--- config.mk ---
export PLATFORM = asap7
export DESIGN_NAME = mult_controller_flat
export DESIGN_NICKNAME = d
export VERILOG_FILES = /design/src/rtl/mult_controller_if.sv /design/src/rtl/mult_controller.sv /design/src/flat_wrapper.sv
export SDC_FILE = /design/constraint.sdc
export NUM_CORES = 1
export LEC_CHECK = 0
export BUFFER_PORTS_ARGS = -buffer_cell BUFx2_ASAP7_75t_R
export CORE_AREA = 1 1 5.1 5.3
export CORNER = TC
export CTS_CLUSTER_DIAMETER = 15
export DETAILED_ROUTE_END_ITERATION = 16
export DIE_AREA = 0 0 6.1 6.3
export PLACE_DENSITY = 0.49
export SLEW_MARGIN = 10
export SYNTH_ARGS = -nofsm -noshare
export SYNTH_HDL_FRONTEND = slang
export SYNTH_SLANG_ARGS = --single-unit
--- constraint.sdc ---
# times in ps, capacitances in fF
create_clock -name clk -period 482 [get_ports clk]
set_input_delay 72.3 -clock clk [delete_from_list [all_inputs] [get_ports clk]]
set_output_delay 72.3 -clock clk [all_outputs]
set_load 10 [all_outputs]
--- src/rtl/mult_controller_if.sv ---
// Purpose: control/status bundle between mult_controller, its user and the shift-add datapath.
// Latency: n/a (wires only).
// Backpressure: none; start is a level request accepted only while the controller is idle.
//
// Signals:
//   start, abort        user -> controller request / synchronous cancel
//   zero, lsb_b         datapath -> controller status flags (b == 0, b[0])
//   en_*, ld_*          controller -> datapath register enables and mux selects
//   busy, done, err     controller -> user status (done/err are one-cycle pulses)
// Modports: master = controller side, slave = user + datapath side.
interface mult_controller_if;
    logic start;
    logic abort;
    logic zero;
    logic lsb_b;
    logic en_a;
    logic ld_shift_a;
    logic en_b;
    logic ld_shift_b;
    logic en_p;
    logic ld_add_p;
    logic busy;
    logic done;
    logic err;

    modport master (
        input  start, abort, zero, lsb_b,
        output en_a, ld_shift_a, en_b, ld_shift_b, en_p, ld_add_p, busy, done, err
    );

    modport slave (
        output start, abort, zero, lsb_b,
        input  en_a, ld_shift_a, en_b, ld_shift_b, en_p, ld_add_p, busy, done, err
    );
endinterface

--- src/rtl/mult_controller.sv ---
// Purpose: Moore FSM sequencing a shift-add multiplier datapath (load, test/add/shift, done).
// Latency: 3 + 2n + k cycles from start-sampling edge to done (n = MSB index of b + 1, k = popcount(b)).
// Backpressure: start is ignored while busy (not queued); abort cancels any state but IDLE/DONE.
//
// Ports: clk, clr_n (async active-low reset), ctl (mult_controller_if.master).
// Optional build macro MULT_CTRL_WATCHDOG_EN: counts SHIFT visits and forces DONE with err
// when an operation runs WIDTH shifts without the datapath reporting zero.
module mult_controller #(
    parameter int WIDTH = 4
) (
    input  logic             clk,
    input  logic             clr_n,
    mult_controller_if.master ctl
);

`ifdef MULT_CTRL_WATCHDOG_EN
    typedef enum logic [2:0] {
        S_IDLE, S_LOAD, S_TEST, S_ADD, S_SHIFT, S_DONE, S_FAULT
    } state_t;
`else
    typedef enum logic [2:0] {
        S_IDLE, S_LOAD, S_TEST, S_ADD, S_SHIFT, S_DONE
    } state_t;
`endif

    state_t state_q;
    state_t state_d;

    always_ff @(posedge clk or negedge clr_n) begin
        if (!clr_n) begin
            state_q <= S_IDLE;
        end else begin
            state_q <= state_d;
        end
    end

`ifdef MULT_CTRL_WATCHDOG_EN
    localparam int CNT_W = $clog2(WIDTH + 1);

    logic [CNT_W-1:0] shift_cnt;
    logic             wd_trip;

    // Counts shifts of the current operation; a healthy b empties within WIDTH shifts,
    // so reaching WIDTH with zero still low means the datapath or its flags are broken.
    always_ff @(posedge clk or negedge clr_n) begin
        if (!clr_n) begin
            shift_cnt <= '0;
        end else if (state_q == S_IDLE || state_q == S_LOAD) begin
            shift_cnt <= '0;
        end else if (state_q == S_SHIFT) begin
            shift_cnt <= shift_cnt + 1'b1;
        end
    end

    assign wd_trip = (shift_cnt == CNT_W'(WIDTH));
`endif

    // Next-state logic
    always_comb begin
        state_d = state_q;
        unique case (state_q)
            S_IDLE:  if (ctl.start) state_d = S_LOAD;
            S_LOAD:  state_d = S_TEST;
            S_TEST: begin
                if (ctl.zero) begin
                    state_d = S_DONE;
`ifdef MULT_CTRL_WATCHDOG_EN
                end else if (wd_trip) begin
                    state_d = S_FAULT;
`endif
                end else if (ctl.lsb_b) begin
                    state_d = S_ADD;
                end else begin
                    state_d = S_SHIFT;
                end
            end
            S_ADD:   state_d = S_SHIFT;
            S_SHIFT: state_d = S_TEST;
            S_DONE:  state_d = S_IDLE;
`ifdef MULT_CTRL_WATCHDOG_EN
            S_FAULT: state_d = S_IDLE;
`endif
            default: state_d = S_IDLE;
        endcase

        // Abort cancels mid-operation work only; once done is showing it must complete.
        if (ctl.abort && state_q != S_IDLE && state_q != S_DONE
`ifdef MULT_CTRL_WATCHDOG_EN
            && state_q != S_FAULT
`endif
        ) begin
            state_d = S_IDLE;
        end
    end

    // Moore output decode: depends on state_q only
    always_comb begin
        ctl.en_a       = 1'b0;
        ctl.ld_shift_a = 1'b0;
        ctl.en_b       = 1'b0;
        ctl.ld_shift_b = 1'b0;
        ctl.en_p       = 1'b0;
        ctl.ld_add_p   = 1'b0;
        ctl.busy       = (state_q != S_IDLE);
        ctl.done       = 1'b0;
        ctl.err        = 1'b0;
        unique case (state_q)
            S_LOAD: begin
                ctl.en_a = 1'b1;
                ctl.en_b = 1'b1;
                ctl.en_p = 1'b1;
            end
            S_ADD: begin
                ctl.en_p     = 1'b1;
                ctl.ld_add_p = 1'b1;
            end
            S_SHIFT: begin
                ctl.en_a       = 1'b1;
                ctl.ld_shift_a = 1'b1;
                ctl.en_b       = 1'b1;
                ctl.ld_shift_b = 1'b1;
            end
            S_DONE: ctl.done = 1'b1;
`ifdef MULT_CTRL_WATCHDOG_EN
            S_FAULT: begin
                ctl.done = 1'b1;
                ctl.err  = 1'b1;
            end
`endif
            default: ;
        endcase
    end

endmodule

--- src/flat_wrapper.sv ---
// flat-port wrapper written by rule: the top's interface ports become plain ports
module mult_controller_flat 
#(
    parameter int WIDTH = 4
)
  (clk, clr_n, ctl_start, ctl_abort, ctl_zero, ctl_lsb_b, ctl_en_a, ctl_ld_shift_a, ctl_en_b, ctl_ld_shift_b, ctl_en_p, ctl_ld_add_p, ctl_busy, ctl_done, ctl_err);
  mult_controller_if ctl_i ();
  input  logic clk;
  input  logic clr_n;
  input wire logic [$bits(ctl_i.start)-1:0] ctl_start;
  input wire logic [$bits(ctl_i.abort)-1:0] ctl_abort;
  input wire logic [$bits(ctl_i.zero)-1:0] ctl_zero;
  input wire logic [$bits(ctl_i.lsb_b)-1:0] ctl_lsb_b;
  output wire logic [$bits(ctl_i.en_a)-1:0] ctl_en_a;
  output wire logic [$bits(ctl_i.ld_shift_a)-1:0] ctl_ld_shift_a;
  output wire logic [$bits(ctl_i.en_b)-1:0] ctl_en_b;
  output wire logic [$bits(ctl_i.ld_shift_b)-1:0] ctl_ld_shift_b;
  output wire logic [$bits(ctl_i.en_p)-1:0] ctl_en_p;
  output wire logic [$bits(ctl_i.ld_add_p)-1:0] ctl_ld_add_p;
  output wire logic [$bits(ctl_i.busy)-1:0] ctl_busy;
  output wire logic [$bits(ctl_i.done)-1:0] ctl_done;
  output wire logic [$bits(ctl_i.err)-1:0] ctl_err;
  assign ctl_i.start = ctl_start;
  assign ctl_i.abort = ctl_abort;
  assign ctl_i.zero = ctl_zero;
  assign ctl_i.lsb_b = ctl_lsb_b;
  assign ctl_en_a = ctl_i.en_a;
  assign ctl_ld_shift_a = ctl_i.ld_shift_a;
  assign ctl_en_b = ctl_i.en_b;
  assign ctl_ld_shift_b = ctl_i.ld_shift_b;
  assign ctl_en_p = ctl_i.en_p;
  assign ctl_ld_add_p = ctl_i.ld_add_p;
  assign ctl_busy = ctl_i.busy;
  assign ctl_done = ctl_i.done;
  assign ctl_err = ctl_i.err;
  mult_controller #(.WIDTH(WIDTH)) u_core (.clk(clk), .clr_n(clr_n), .ctl(ctl_i));
endmodule
==> metrics.txt, run 1 <==
Clock transition at path regs 10 ps; Post-Route WL ~74 µm; Max FO, Critical Path 8; syn avg cell area about 0.11 µm²; share of cells above drive strength 1 55.56%; Core ar. between 15 and 20 µm²; largest area contributor in the netlist DFFASRHQNx1; Worst Hold Class in2async; DRC violations left 0; Max-slew headroom approximately four fifths; Initial DRC Count 0; Synth top area share between 30% and 40%; die height 6.300 µm; die area 38.43 µm²; max-slew violations 0; total grt overflow 0; first-pass GRT wire length between 100 and 150 µm; area grow syn2layout 60.47%; CP startpoint kind register; status finished, final reports clean; htree depth 1; clock skew roughly 1.3 ps; die width about 6 µm; R2R Setup Slk 298 ps; combinational fraction of design power a little over three fifths; postcts setup bufs 0; final setup TNS 0 ps; crit path kind reg2out; RR Endpoint u_core.state_q[2]; synth warn 1; Clock Power Share a little under a fifth; via count 284; Leakage approximately 3.6 nW; final setup fails 0; Antenna Violating Nets Remaining 0; Largest regs u_core.state_q (3); Fin. Hold Viols 0; PwrDens ~12,000 mW/mm²; GR Util All Layers ~2.9%; Worst VDD drop 2.252 mV; top cells by area, synth DFFASRHQNx1, AND3x1, INVx1, OA211x2, BUFx2; Filler cells 100; PostCTS Resize Cnt 0; CP required between 400 and 500 ps; Post-Syn Area roughly 3.3 µm²; # rows 15; Syn Inst Count 29; internal power around 0.029 mW; Clk Latency, worst-skew pair roughly 34 ps; Async SR Flop Fraction 100.0%; sw frac ~54%; Min Clock Period, post-route between 200 and 300 ps; CTS max path bufs 2; CTS Root Cell BUFx2; top cells by count, synth INVx1, AND3x1, BUFx2, DFFASRHQNx1; routability congestion estimate approximately 0.46; CP endpoint kind primary output; CTS sink cnt 3; sequential area share after synthesis 34.67%; Inserted Diodes 0; worst r2r src u_core.state_q[0]; Top reg by flops u_core.state_q; CTS Hold Bufs 0; vias in the first global route just under 300; io pins 15; NetSw 0.03524 mW; top-count cell post-synth INVx1; post-DR wirelength/cell 0.9867 µm; worst slew pin tran 67.27 ps; RSZ-0062 raised after global routing false; Yosys cell types 15; drt pass-1 iters 1; MaxCap Viol Count 0; WHS around 29 ps; fin crit share around three fifths; Initial Util around 20%; FMAX 3.514 GHz; Yosys reg bits 3; total CTS buffers 3; number of flip-flops under the largest register name 3; TritonCTS clock tree done; Worst EP arrival roughly 210 ps; largest net degree at the start of global routing 9; Buffers on Ports 13; Reg2Reg Depth 3; top_reg_cell synth DFFASRHQNx1; DPL Wire Length about 61 µm; vias per inst 3.787; NumNets Final between 50 and 60; Flop pwr share between 10% and 20%
stage by stage:
stage | power, mW | utilization (%) | instance area [µm²] | setup WS, ps | cells
floorplan | 0.04629 | - | 3.368 | 190.5 | 31
global placement | 0.05314 | 30.31 | 4.972 | 233.8 | 71
detailed placement | 0.05300 | 30.31 | 4.972 | 233.7 | 71
CTS | 0.06531 | 32.09 | 5.263 | 195.5 | 75
global route | 0.06711 | 32.09 | 5.263 | 189.8 | 75
finish | 0.06465 | 32.09 | 5.263 | 197.4 | 75
placed cells by master (no fill, tap or decap), drive strengths merged:
cell type  count
AND2           3
AND3           4
AND4           1
AND5           1
BUF           17
DFFASRHQN      3
INV            7
OA21           1
OA211          2
OR3            1
TIEHI          3
TIELO          1
XOR2           1
critical path: stages, from the launching register on:
cell and delay, ps:
DFFASRHQNx1 82, XOR2x1 36, AND2x4 23, BUFx2 35
cells by family (layout without fill, tap and decap cells):
family	count (synthesis)	after routing	share of synthesized area, %
other	2	4	2.667
DFF	3	3	34.67
AOI/OAI and AO/OA	3	3	10.22
xor gates and xnor gates	1	1	5.333
and+or+nand+nor	10	10	30.22
buffers and inverters	10	24	16.89
cell type report:
cell class / count / area, µm² / area share [%]
sequential: 3 / 1.137 / 21.61
multi-input combinational: 14 / 1.502 / 28.53
inverter: 7 / 0.3353 / 6.371
timing repair buffer: 13 / 0.9477 / 18.01
tap: 30 / 0.8748 / 16.62
tie: 4 / 0.1750 / 3.324
clock buffer: 4 / 0.2916 / 5.540
power by group through the flow:
stage / combinational [mW] / sequential, mW / clock, mW
6_report: 0.0406 / 0.0120 / 0.0121
2_1_floorplan: 0.0348 / 0.0115 / 0
3_5_place_dp: 0.0409 / 0.0121 / 0
4_1_cts: 0.0409 / 0.0121 / 0.0123
5_1_grt: 0.0417 / 0.0123 / 0.0132
3_3_place_gp: 0.0410 / 0.0122 / 0
worst max-delay path by stage:
stage                       from             end  cells after the start  slack, ps
3_5_place_dp   u_core.state_q[2]        ctl_en_b                      3        234
5_1_grt        u_core.state_q[0]    ctl_ld_add_p                      3        190
3_3_place_gp   u_core.state_q[2]        ctl_en_b                      3        234
6_report       u_core.state_q[2]        ctl_en_a                      3        197
2_1_floorplan  u_core.state_q[2]  ctl_ld_shift_b                      3        191
4_1_cts        u_core.state_q[2]        ctl_en_a                      3        195
layer usage:
metal / part of all wire (%) / track usage [%] / wire (µm)
M6: 0 / 0 / 0
M3: 39 / 4.068 / 29
M4: 12 / 2.638 / 9
M7: 0 / 0 / 0
M5: 11 / 3.591 / 8
M2: 35 / 4.522 / 26
Power figures use the tool's default switching activity.
==> run 2, diff against run 1 <==
--- a/config.mk
+++ b/config.mk
@@ -5,13 +5,14 @@
 export SDC_FILE = /design/constraint.sdc
 export NUM_CORES = 1
 export LEC_CHECK = 0
+export ABC_AREA = 1
 export BUFFER_PORTS_ARGS = -buffer_cell BUFx2_ASAP7_75t_R
 export CORE_AREA = 1 1 5.1 5.3
 export CORNER = TC
 export CTS_CLUSTER_DIAMETER = 15
 export DETAILED_ROUTE_END_ITERATION = 16
 export DIE_AREA = 0 0 6.1 6.3
-export PLACE_DENSITY = 0.49
+export PLACE_DENSITY = 0.55
 export SLEW_MARGIN = 10
 export SYNTH_ARGS = -nofsm -noshare
 export SYNTH_HDL_FRONTEND = slang
==> constraint.sdc (replaced) <==
# times in ps, capacitances in fF
create_clock -name clk -period 281 [get_ports clk]
set_input_delay 42.15 -clock clk [delete_from_list [all_inputs] [get_ports clk]]
set_output_delay 42.15 -clock clk [all_outputs]
set_load 10 [all_outputs]
==> run 2 against run 1 <==
Effect of this change: power rose to 2.6 times the previous value; hold slack lost 15 ps; critical path type unchanged; largest cell class unchanged; critical endpoint unchanged; sequential share of layout area down 4.6 points; highest routed layer unchanged; clock skew decreased by 0.11 ps; synthesized area up 29%; combinational power increased to 3.1 times the previous value; utilization is 8.7 points higher.
==> metrics.txt, run 2 <==
status finished, final reports clean (unchanged); Clock transition at path regs 10 ps (about the same); Syn Inst Count 36 (was 29); Leakage 4.719 nW (was 3.614 nW); Largest regs u_core.state_q (3) (unchanged); die width 6.100 µm (unchanged); total grt overflow 0 (unchanged); vias in the first global route 356 (was 296); Synth top area share 26.90% (was 34.67%); post-DR wirelength/cell 0.8372 µm (was 0.9867 µm); Core ar. 16.40 µm² (unchanged); top cells by count, synth NOR2x1, INVx1 (was INVx1, AND3x1, BUFx2, DFFASRHQNx1); CTS max path bufs 2 (unchanged); crit path kind reg2out (unchanged); final setup TNS 0 ps (unchanged); TritonCTS clock tree done (unchanged); CP max-delay cell DFFASRHQNx1 (unchanged); Clock Power Share 12.3% (was 18.7%); Inserted Diodes 0 (unchanged); clock skew 1.220 ps (was 1.331 ps); Top reg by flops u_core.state_q (unchanged); Max-slew headroom 84.27% (was 78.98%); worst r2r src u_core.state_q[0] (unchanged); Yosys cell types 15 (unchanged); DPL Wire Length 64.70 µm (was 60.60 µm); sw frac 61.10% (was 54.50%); sequential area share after synthesis 26.90% (was 34.67%); Min Clock Period, post-route roughly 260 ps; CP required 239 ps (was 410 ps); Design Area, Final 6.692 µm² (was 5.263 µm²); Initial Util 25.78% (was 20.00%); first-pass GRT wire length 129 µm (was 119 µm); Initial DRC Count 7 (was 0); total CTS buffers 3 (unchanged); max-slew violations 0 (unchanged); CTS Root Cell BUFx2 (unchanged); Buffers on Ports 13 (unchanged); die area 38.43 µm² (unchanged); CP startpoint kind register (unchanged); largest area contributor in the netlist DFFASRHQNx1 (unchanged); area grow syn2layout 58.28% (was 60.47%); routability congestion estimate 0.4573 (unchanged); fin crit share roughly nine tenths; Fin. Hold Viols 0 (unchanged); htree depth 1 (unchanged); largest net degree at the start of global routing 6 (was 9); Placement Cell Area 6.182 µm² (was 4.972 µm²); top_reg_cell synth DFFASRHQNx1 (unchanged); RR Endpoint u_core.state_q[1] (was u_core.state_q[2]); die height 6.300 µm (unchanged); commonest cells after routing, fill and taps aside BUFx2, NOR2x1, INVx1, NOR2x2 (was BUFx2, INVx1, AND3x1); RSZ-0062 raised after global routing false (unchanged); CP endpoint kind primary output (unchanged); Flop pwr share 12.3% (was 18.5%); top-count cell post-synth NOR2x1 (was INVx1); via count 331 (was 284); Antenna Violating Nets Remaining 0 (unchanged); combinational fraction of design power 75.4% (was 62.8%); Yosys reg bits 3 (unchanged); Post-Route WL 72 µm (was 74 µm); synth warn 1 (unchanged); top cells by area, synth DFFASRHQNx1, NOR2x1, NAND2x2, NOR2x2, AOI21x1 (was DFFASRHQNx1, AND3x1, INVx1, OA211x2, BUFx2); Max FO, Critical Path 3 (was 8); R2R Setup Slk 85 ps (was 298 ps); crit path launch u_core.state_q[0] (was u_core.state_q[2]); # rows 15 (unchanged); Worst EP arrival 213 ps (was 212 ps); share of cells above drive strength 1 57.14% (was 55.56%); number of flip-flops under the largest register name 3 (unchanged); crit-path max cell delay 67 ps (was 82 ps); Placed Cells 80 (was 71); drt pass-1 iters 2 (was 1); syn avg cell area 0.1174 µm² (was 0.1131 µm²); Reg2Reg Depth 6 (was 3); io pins 15 (unchanged); Clk Latency, worst-skew pair 34 ps (about the same); final setup fails 0 (unchanged); GR Util All Layers 2.925% (was 2.887%); worst slew pin tran 50.35 ps (was 67.27 ps); Worst Hold Class in2async (unchanged); vias per inst 3.849 (was 3.787); commonest non-fill, non-tap cell in the layout BUFx2 (unchanged); Post-Syn Area 4.228 µm² (was 3.280 µm²); DRC violations left 0 (unchanged); CTS sink cnt 3 (unchanged); Worst VDD drop 6.434 mV (was 2.252 mV); final std cells w/o fill 86 (was 75); Async SR Flop Fraction 100.0% (unchanged); cell breakdown of the critical path NAND2x2 > NOR2x2 > AOI21x1 > INVx3 > BUFx2 (was XOR2x1 > AND2x4 > BUFx2); NetSw 0.1029 mW (was 0.03524 mW); total power 0.1684 mW (was 0.06465 mW); MaxCap Viol Count 0 (unchanged); PwrDens 25,160 mW/mm² (was 12,280 mW/mm²); internal power 0.06550 mW (was 0.02941 mW); PostCTS Resize Cnt 0 (unchanged); FMAX around 3.9 GHz; NumNets Final 63 (was 52)
==> run 2: changes by cell type after synthesis, moves of 3 or more <==
| cell | before | now |
|---|---|---|
| NOR2x1 | 0 | 6 |
| AOI21x1 | 0 | 3 |
| NOR2x2 | 0 | 3 |
| AND3x1 | 4 | 0 |
| NAND2x2 | 0 | 3 |
==> run 2: how the worst max path moves through the flow <==
stage               end  slack [ps]  cells after the start
5_1_grt        ctl_en_a          17                      5
6_report       ctl_en_a          25                      5
3_3_place_gp   ctl_en_a          44                      5
3_5_place_dp   ctl_en_a          42                      5
4_1_cts        ctl_en_b           4                      5
2_1_floorplan  ctl_en_b          -7                      5
==> run 2: cell families after synthesis <==
logic type	Yosys count	share of synthesized area, %
other cells	2	2.069
simple gates	15	39.31
buf+inv	10	13.79
compound gates	6	17.93
flops	3	26.90
==> run 2: area by class of cell <==
| type | count | area [µm²] |
|---|---|---|
| tap | 30 | 0.8748 |
| inverter | 7 | 0.3937 |
| timing repair buffer | 17 | 1.341 |
| fill | 105 | 9.710 |
| sequential | 3 | 1.137 |
| clock buffer | 4 | 0.2916 |
| tie | 4 | 0.1750 |
| multi-input combinational | 21 | 2.479 |
==> run 2: metrics by stage <==
| stage | setup slack [ps] | util [%] | hold slack, ps |
|---|---|---|---|
| after global placement | 43.62 | 37.69 | 35.68 |
| final | 25.44 | 40.80 | 13.72 |
| after CTS | 4.076 | 39.91 | 13.31 |
| after detailed placement | 42.39 | 37.69 | 35.80 |
| after floorplan | -7.416 | - | 20.99 |
| after global routing | 17.06 | 40.80 | 13.03 |
==> run 2: critical path, delay by kind of cell (launching register included) <==
family | cells | cell delay [ps]
buffers and inverters | 2 | 45
and+or+nand+nor | 2 | 43
DFF | 1 | 67
AOI/OAI and AO/OA | 1 | 23
==> run 2: layer usage <==
| metal | global-route usage [%] | wire length, µm | part of all wire [%] | vias to the layer above |
|---|---|---|---|---|
| M4 | 1.376 | 6 | 8.3 | 13 |
| M6 | 0 | 0 | 0 | 0 |
| M3 | 5.777 | 37 | 51 | 18 |
| M7 | 0 | 0 | 0 | - |
| M5 | 3.047 | 8 | 11 | 0 |
| M1 | - | - | - | 138 |
| M2 | 4.209 | 19 | 26 | 162 |
==> run 2: timing repair <==
| item | 4_1_cts | 5_1_grt |
|---|---|---|
| endpoints found under the hold margin | 3 | 0 |
| hold buffers | 1 | 0 |
| setup buffers | 0 | 1 |
| endpoints found under the setup margin | 0 | 2 |
==> run 2: power by group through the flow <==
stage | logic (mW) | clock network (mW) | registers [mW]
final | 0.127 | 0.0207 | 0.0207
after global routing | 0.132 | 0.0220 | 0.0209
after CTS | 0.124 | 0.0211 | 0.0229
after global placement | 0.124 | 0 | 0.0230
after floorplan | 0.103 | 0 | 0.0272
after detailed placement | 0.124 | 0 | 0.0231
==> run 3, diff against run 2 <==
--- a/config.mk
+++ b/config.mk
@@ -9,6 +9,7 @@
 export BUFFER_PORTS_ARGS = -buffer_cell BUFx2_ASAP7_75t_R
 export CORE_AREA = 1 1 5.1 5.3
 export CORNER = TC
+export CTS_BUF_LIST = BUFx8_ASAP7_75t_R
 export CTS_CLUSTER_DIAMETER = 15
 export DETAILED_ROUTE_END_ITERATION = 16
 export DIE_AREA = 0 0 6.1 6.3
==> run 3 against run 2 <==
Effect of this change: fmax decreased by 2.3%; register-to-register slack about the same; sequential power about the same; first-iteration DRC count unchanged; combinational power about the same.
==> metrics.txt, run 3 (synthesized netlist as in run 2, its figures left out) <==
status finished, final reports clean (unchanged); Filler cells 97 (was 105); RR Endpoint u_core.state_q[1] (unchanged); GR Util All Layers 3.041% (was 2.925%); R2R Setup Slk 86 ps (was 85 ps); CP startpoint kind register (unchanged); die area 38.43 µm² (unchanged); CTS max path bufs 2 (unchanged); Min Clock Period, post-route 261.5 ps (was 255.6 ps); NetSw 0.1043 mW (was 0.1029 mW); total grt overflow 0 (unchanged); WP buf/inv 2 (unchanged); Buffers on Ports 13 (unchanged); Leakage 5.188 nW (was 4.719 nW); Worst Hold Class in2async (unchanged); Top Family by Delay on Critical Path flip-flops (unchanged); FMAX 3.825 GHz (was 3.913 GHz); vias in the first global route 357 (was 356); area grow syn2layout 64.84% (was 58.28%); MaxCap Viol Count 0 (unchanged); RSZ-0062 raised after global routing false (unchanged); total CTS buffers 3 (unchanged); Clock transition at path regs 9 ps (was 10 ps); DPL Wire Length 64.70 µm (unchanged); Post-Route WL 71 µm (was 72 µm); CP max-delay cell DFFASRHQNx1 (unchanged); PwrDens 27,560 mW/mm² (was 25,160 mW/mm²); # rows 15 (unchanged); global-route track usage on M2 4.209% (unchanged); Initial Util 25.78% (unchanged); M3 Track Usage GR 5.696% (was 5.777%); Max FO, Critical Path 3 (unchanged); Fin. Hold Viols 0 (unchanged); worst r2r src u_core.state_q[0] (unchanged); Clk Latency, worst-skew pair 40 ps (was 34 ps); CP required 239 ps (about the same); share of cells above drive strength 1 55.36% (was 57.14%); CP endpoint kind primary output (unchanged); sw frac 54.29% (was 61.10%); Flop pwr share 10.8% (was 12.3%); Initial DRC Count 7 (unchanged); fin crit share 93.05% (was 90.95%); drt pass-1 iters 2 (unchanged); crit path kind reg2out (unchanged); largest net degree at the start of global routing 6 (unchanged); io pins 15 (unchanged); die width 6.100 µm (unchanged); Reg2Reg Depth 6 (unchanged); Max-slew headroom 84.27% (unchanged); Inserted Diodes 0 (unchanged); Worst VDD drop 6.563 mV (was 6.434 mV); GR peak layer M3 (unchanged); number of flip-flops under the largest register name 3 (unchanged); via count 332 (was 331); max-slew violations 0 (unchanged); Antenna Violating Nets Remaining 0 (unchanged); TritonCTS clock tree done (unchanged); total power 0.1921 mW (was 0.1684 mW); CTS sink cnt 3 (unchanged); combinational fraction of design power 66.1% (was 75.4%); die height 6.300 µm (unchanged); NumNets Final 63 (unchanged); clock skew 0.4433 ps (was 1.220 ps); commonest non-fill, non-tap cell in the layout BUFx2 (unchanged); routability congestion estimate 0.4573 (unchanged); vias per inst 3.860 (was 3.849); crit-path max cell delay 66 ps (was 67 ps); first-pass GRT wire length 131 µm (was 129 µm); Largest regs u_core.state_q (3) (unchanged); commonest cells after routing, fill and taps aside BUFx2, INVx1, NOR2x1 (was BUFx2, NOR2x1, INVx1, NOR2x2); cell breakdown of the critical path NAND2x2 > NOR2x2 > AOI21x1 > INVx3 > BUFx2 (unchanged); internal power 0.08781 mW (was 0.06550 mW); DRC violations left 0 (unchanged); worst slew pin tran 50.35 ps (about the same); CTS Root Cell BUFx8 (was BUFx2); post-DR wirelength/cell 0.8256 µm (was 0.8372 µm); htree depth 1 (unchanged); Core ar. 16.40 µm² (unchanged); final setup fails 0 (unchanged); Top reg by flops u_core.state_q (unchanged); Clock Power Share 23.1% (was 12.3%); Worst EP arrival 219 ps (was 213 ps); WHS 8.166 ps (was 13.72 ps); GRT M4 Usage 1.720% (was 1.376%)
==> run 3: cell count changes in the layout (fill, tap and decap cells not counted), sizes merged <==
cell	change
INV	+1
BUF	-1
==> run 3: layout make-up <==
class,count,area (µm²),share of cell area (%)
clock buffers,3,0.5249,7.531
clock inverters,1,0.04374,0.6276
inverters,7,0.3937,5.649
multi-input cells,21,2.479,35.56
flip-flops and latches,3,1.137,16.32
well taps,30,0.8748,12.55
tie cells,4,0.1750,2.510
repair buffers,17,1.341,19.25
==> run 3: worst register-to-register path: cells and delay by family, from the launching register on <==
family | cells | stage delay [ps]
and+or+nand+nor | 2 | 29
buffers and inverters | 2 | 45
AOI/OAI and AO/OA | 2 | 35
DFF | 1 | 66
==> run 3: what timing repair did <==
action / 4_1_cts / 5_1_grt
setup buffers: 1 / 0
resized for setup: 0 / 0
endpoints found under the setup margin: 2 / 0
hold endpoints to repair: 3 / 0
hold buffers: 1 / 0
==> run 3: stage by stage <==
stage	worst slack, ps	util, %	instances	cell area [µm²]	setup TNS [ps]
floorplan	-7.416	-	38	4.476	-7.416
global placement	43.62	37.69	80	6.182	0
detailed placement	42.39	37.69	80	6.182	0
CTS	18.68	42.49	86	6.969	0
global route	12.10	42.49	86	6.969	0
finish	19.53	42.49	86	6.969	0
==> run 3: how the worst max path moves through the flow <==
stage	from	end	slack [ps]	depth (start not counted)
6_report	u_core.state_q[0]	ctl_en_a	20	5
5_1_grt	u_core.state_q[1]	ctl_en_a	12	5
4_1_cts	u_core.state_q[0]	ctl_en_b	19	5
3_5_place_dp	u_core.state_q[2]	ctl_en_a	42	5
3_3_place_gp	u_core.state_q[2]	ctl_en_a	44	5
2_1_floorplan	u_core.state_q[0]	ctl_en_b	-7	5
==> run 3: power by group through the flow <==
stage / registers (mW) / clock network [mW] / logic [mW]
floorplan: 0.0272 / 0 / 0.103
global placement: 0.0230 / 0 / 0.124
detailed placement: 0.0231 / 0 / 0.124
CTS: 0.0206 / 0.0448 / 0.128
global route: 0.0209 / 0.0463 / 0.132
finish: 0.0207 / 0.0444 / 0.127
==> run 3: layer usage <==
layer,vias to the layer above,wire [µm]
M7,-,0
M6,0,0
M5,0,9
M4,14,7
M3,18,35
M2,162,18
M1,138,-
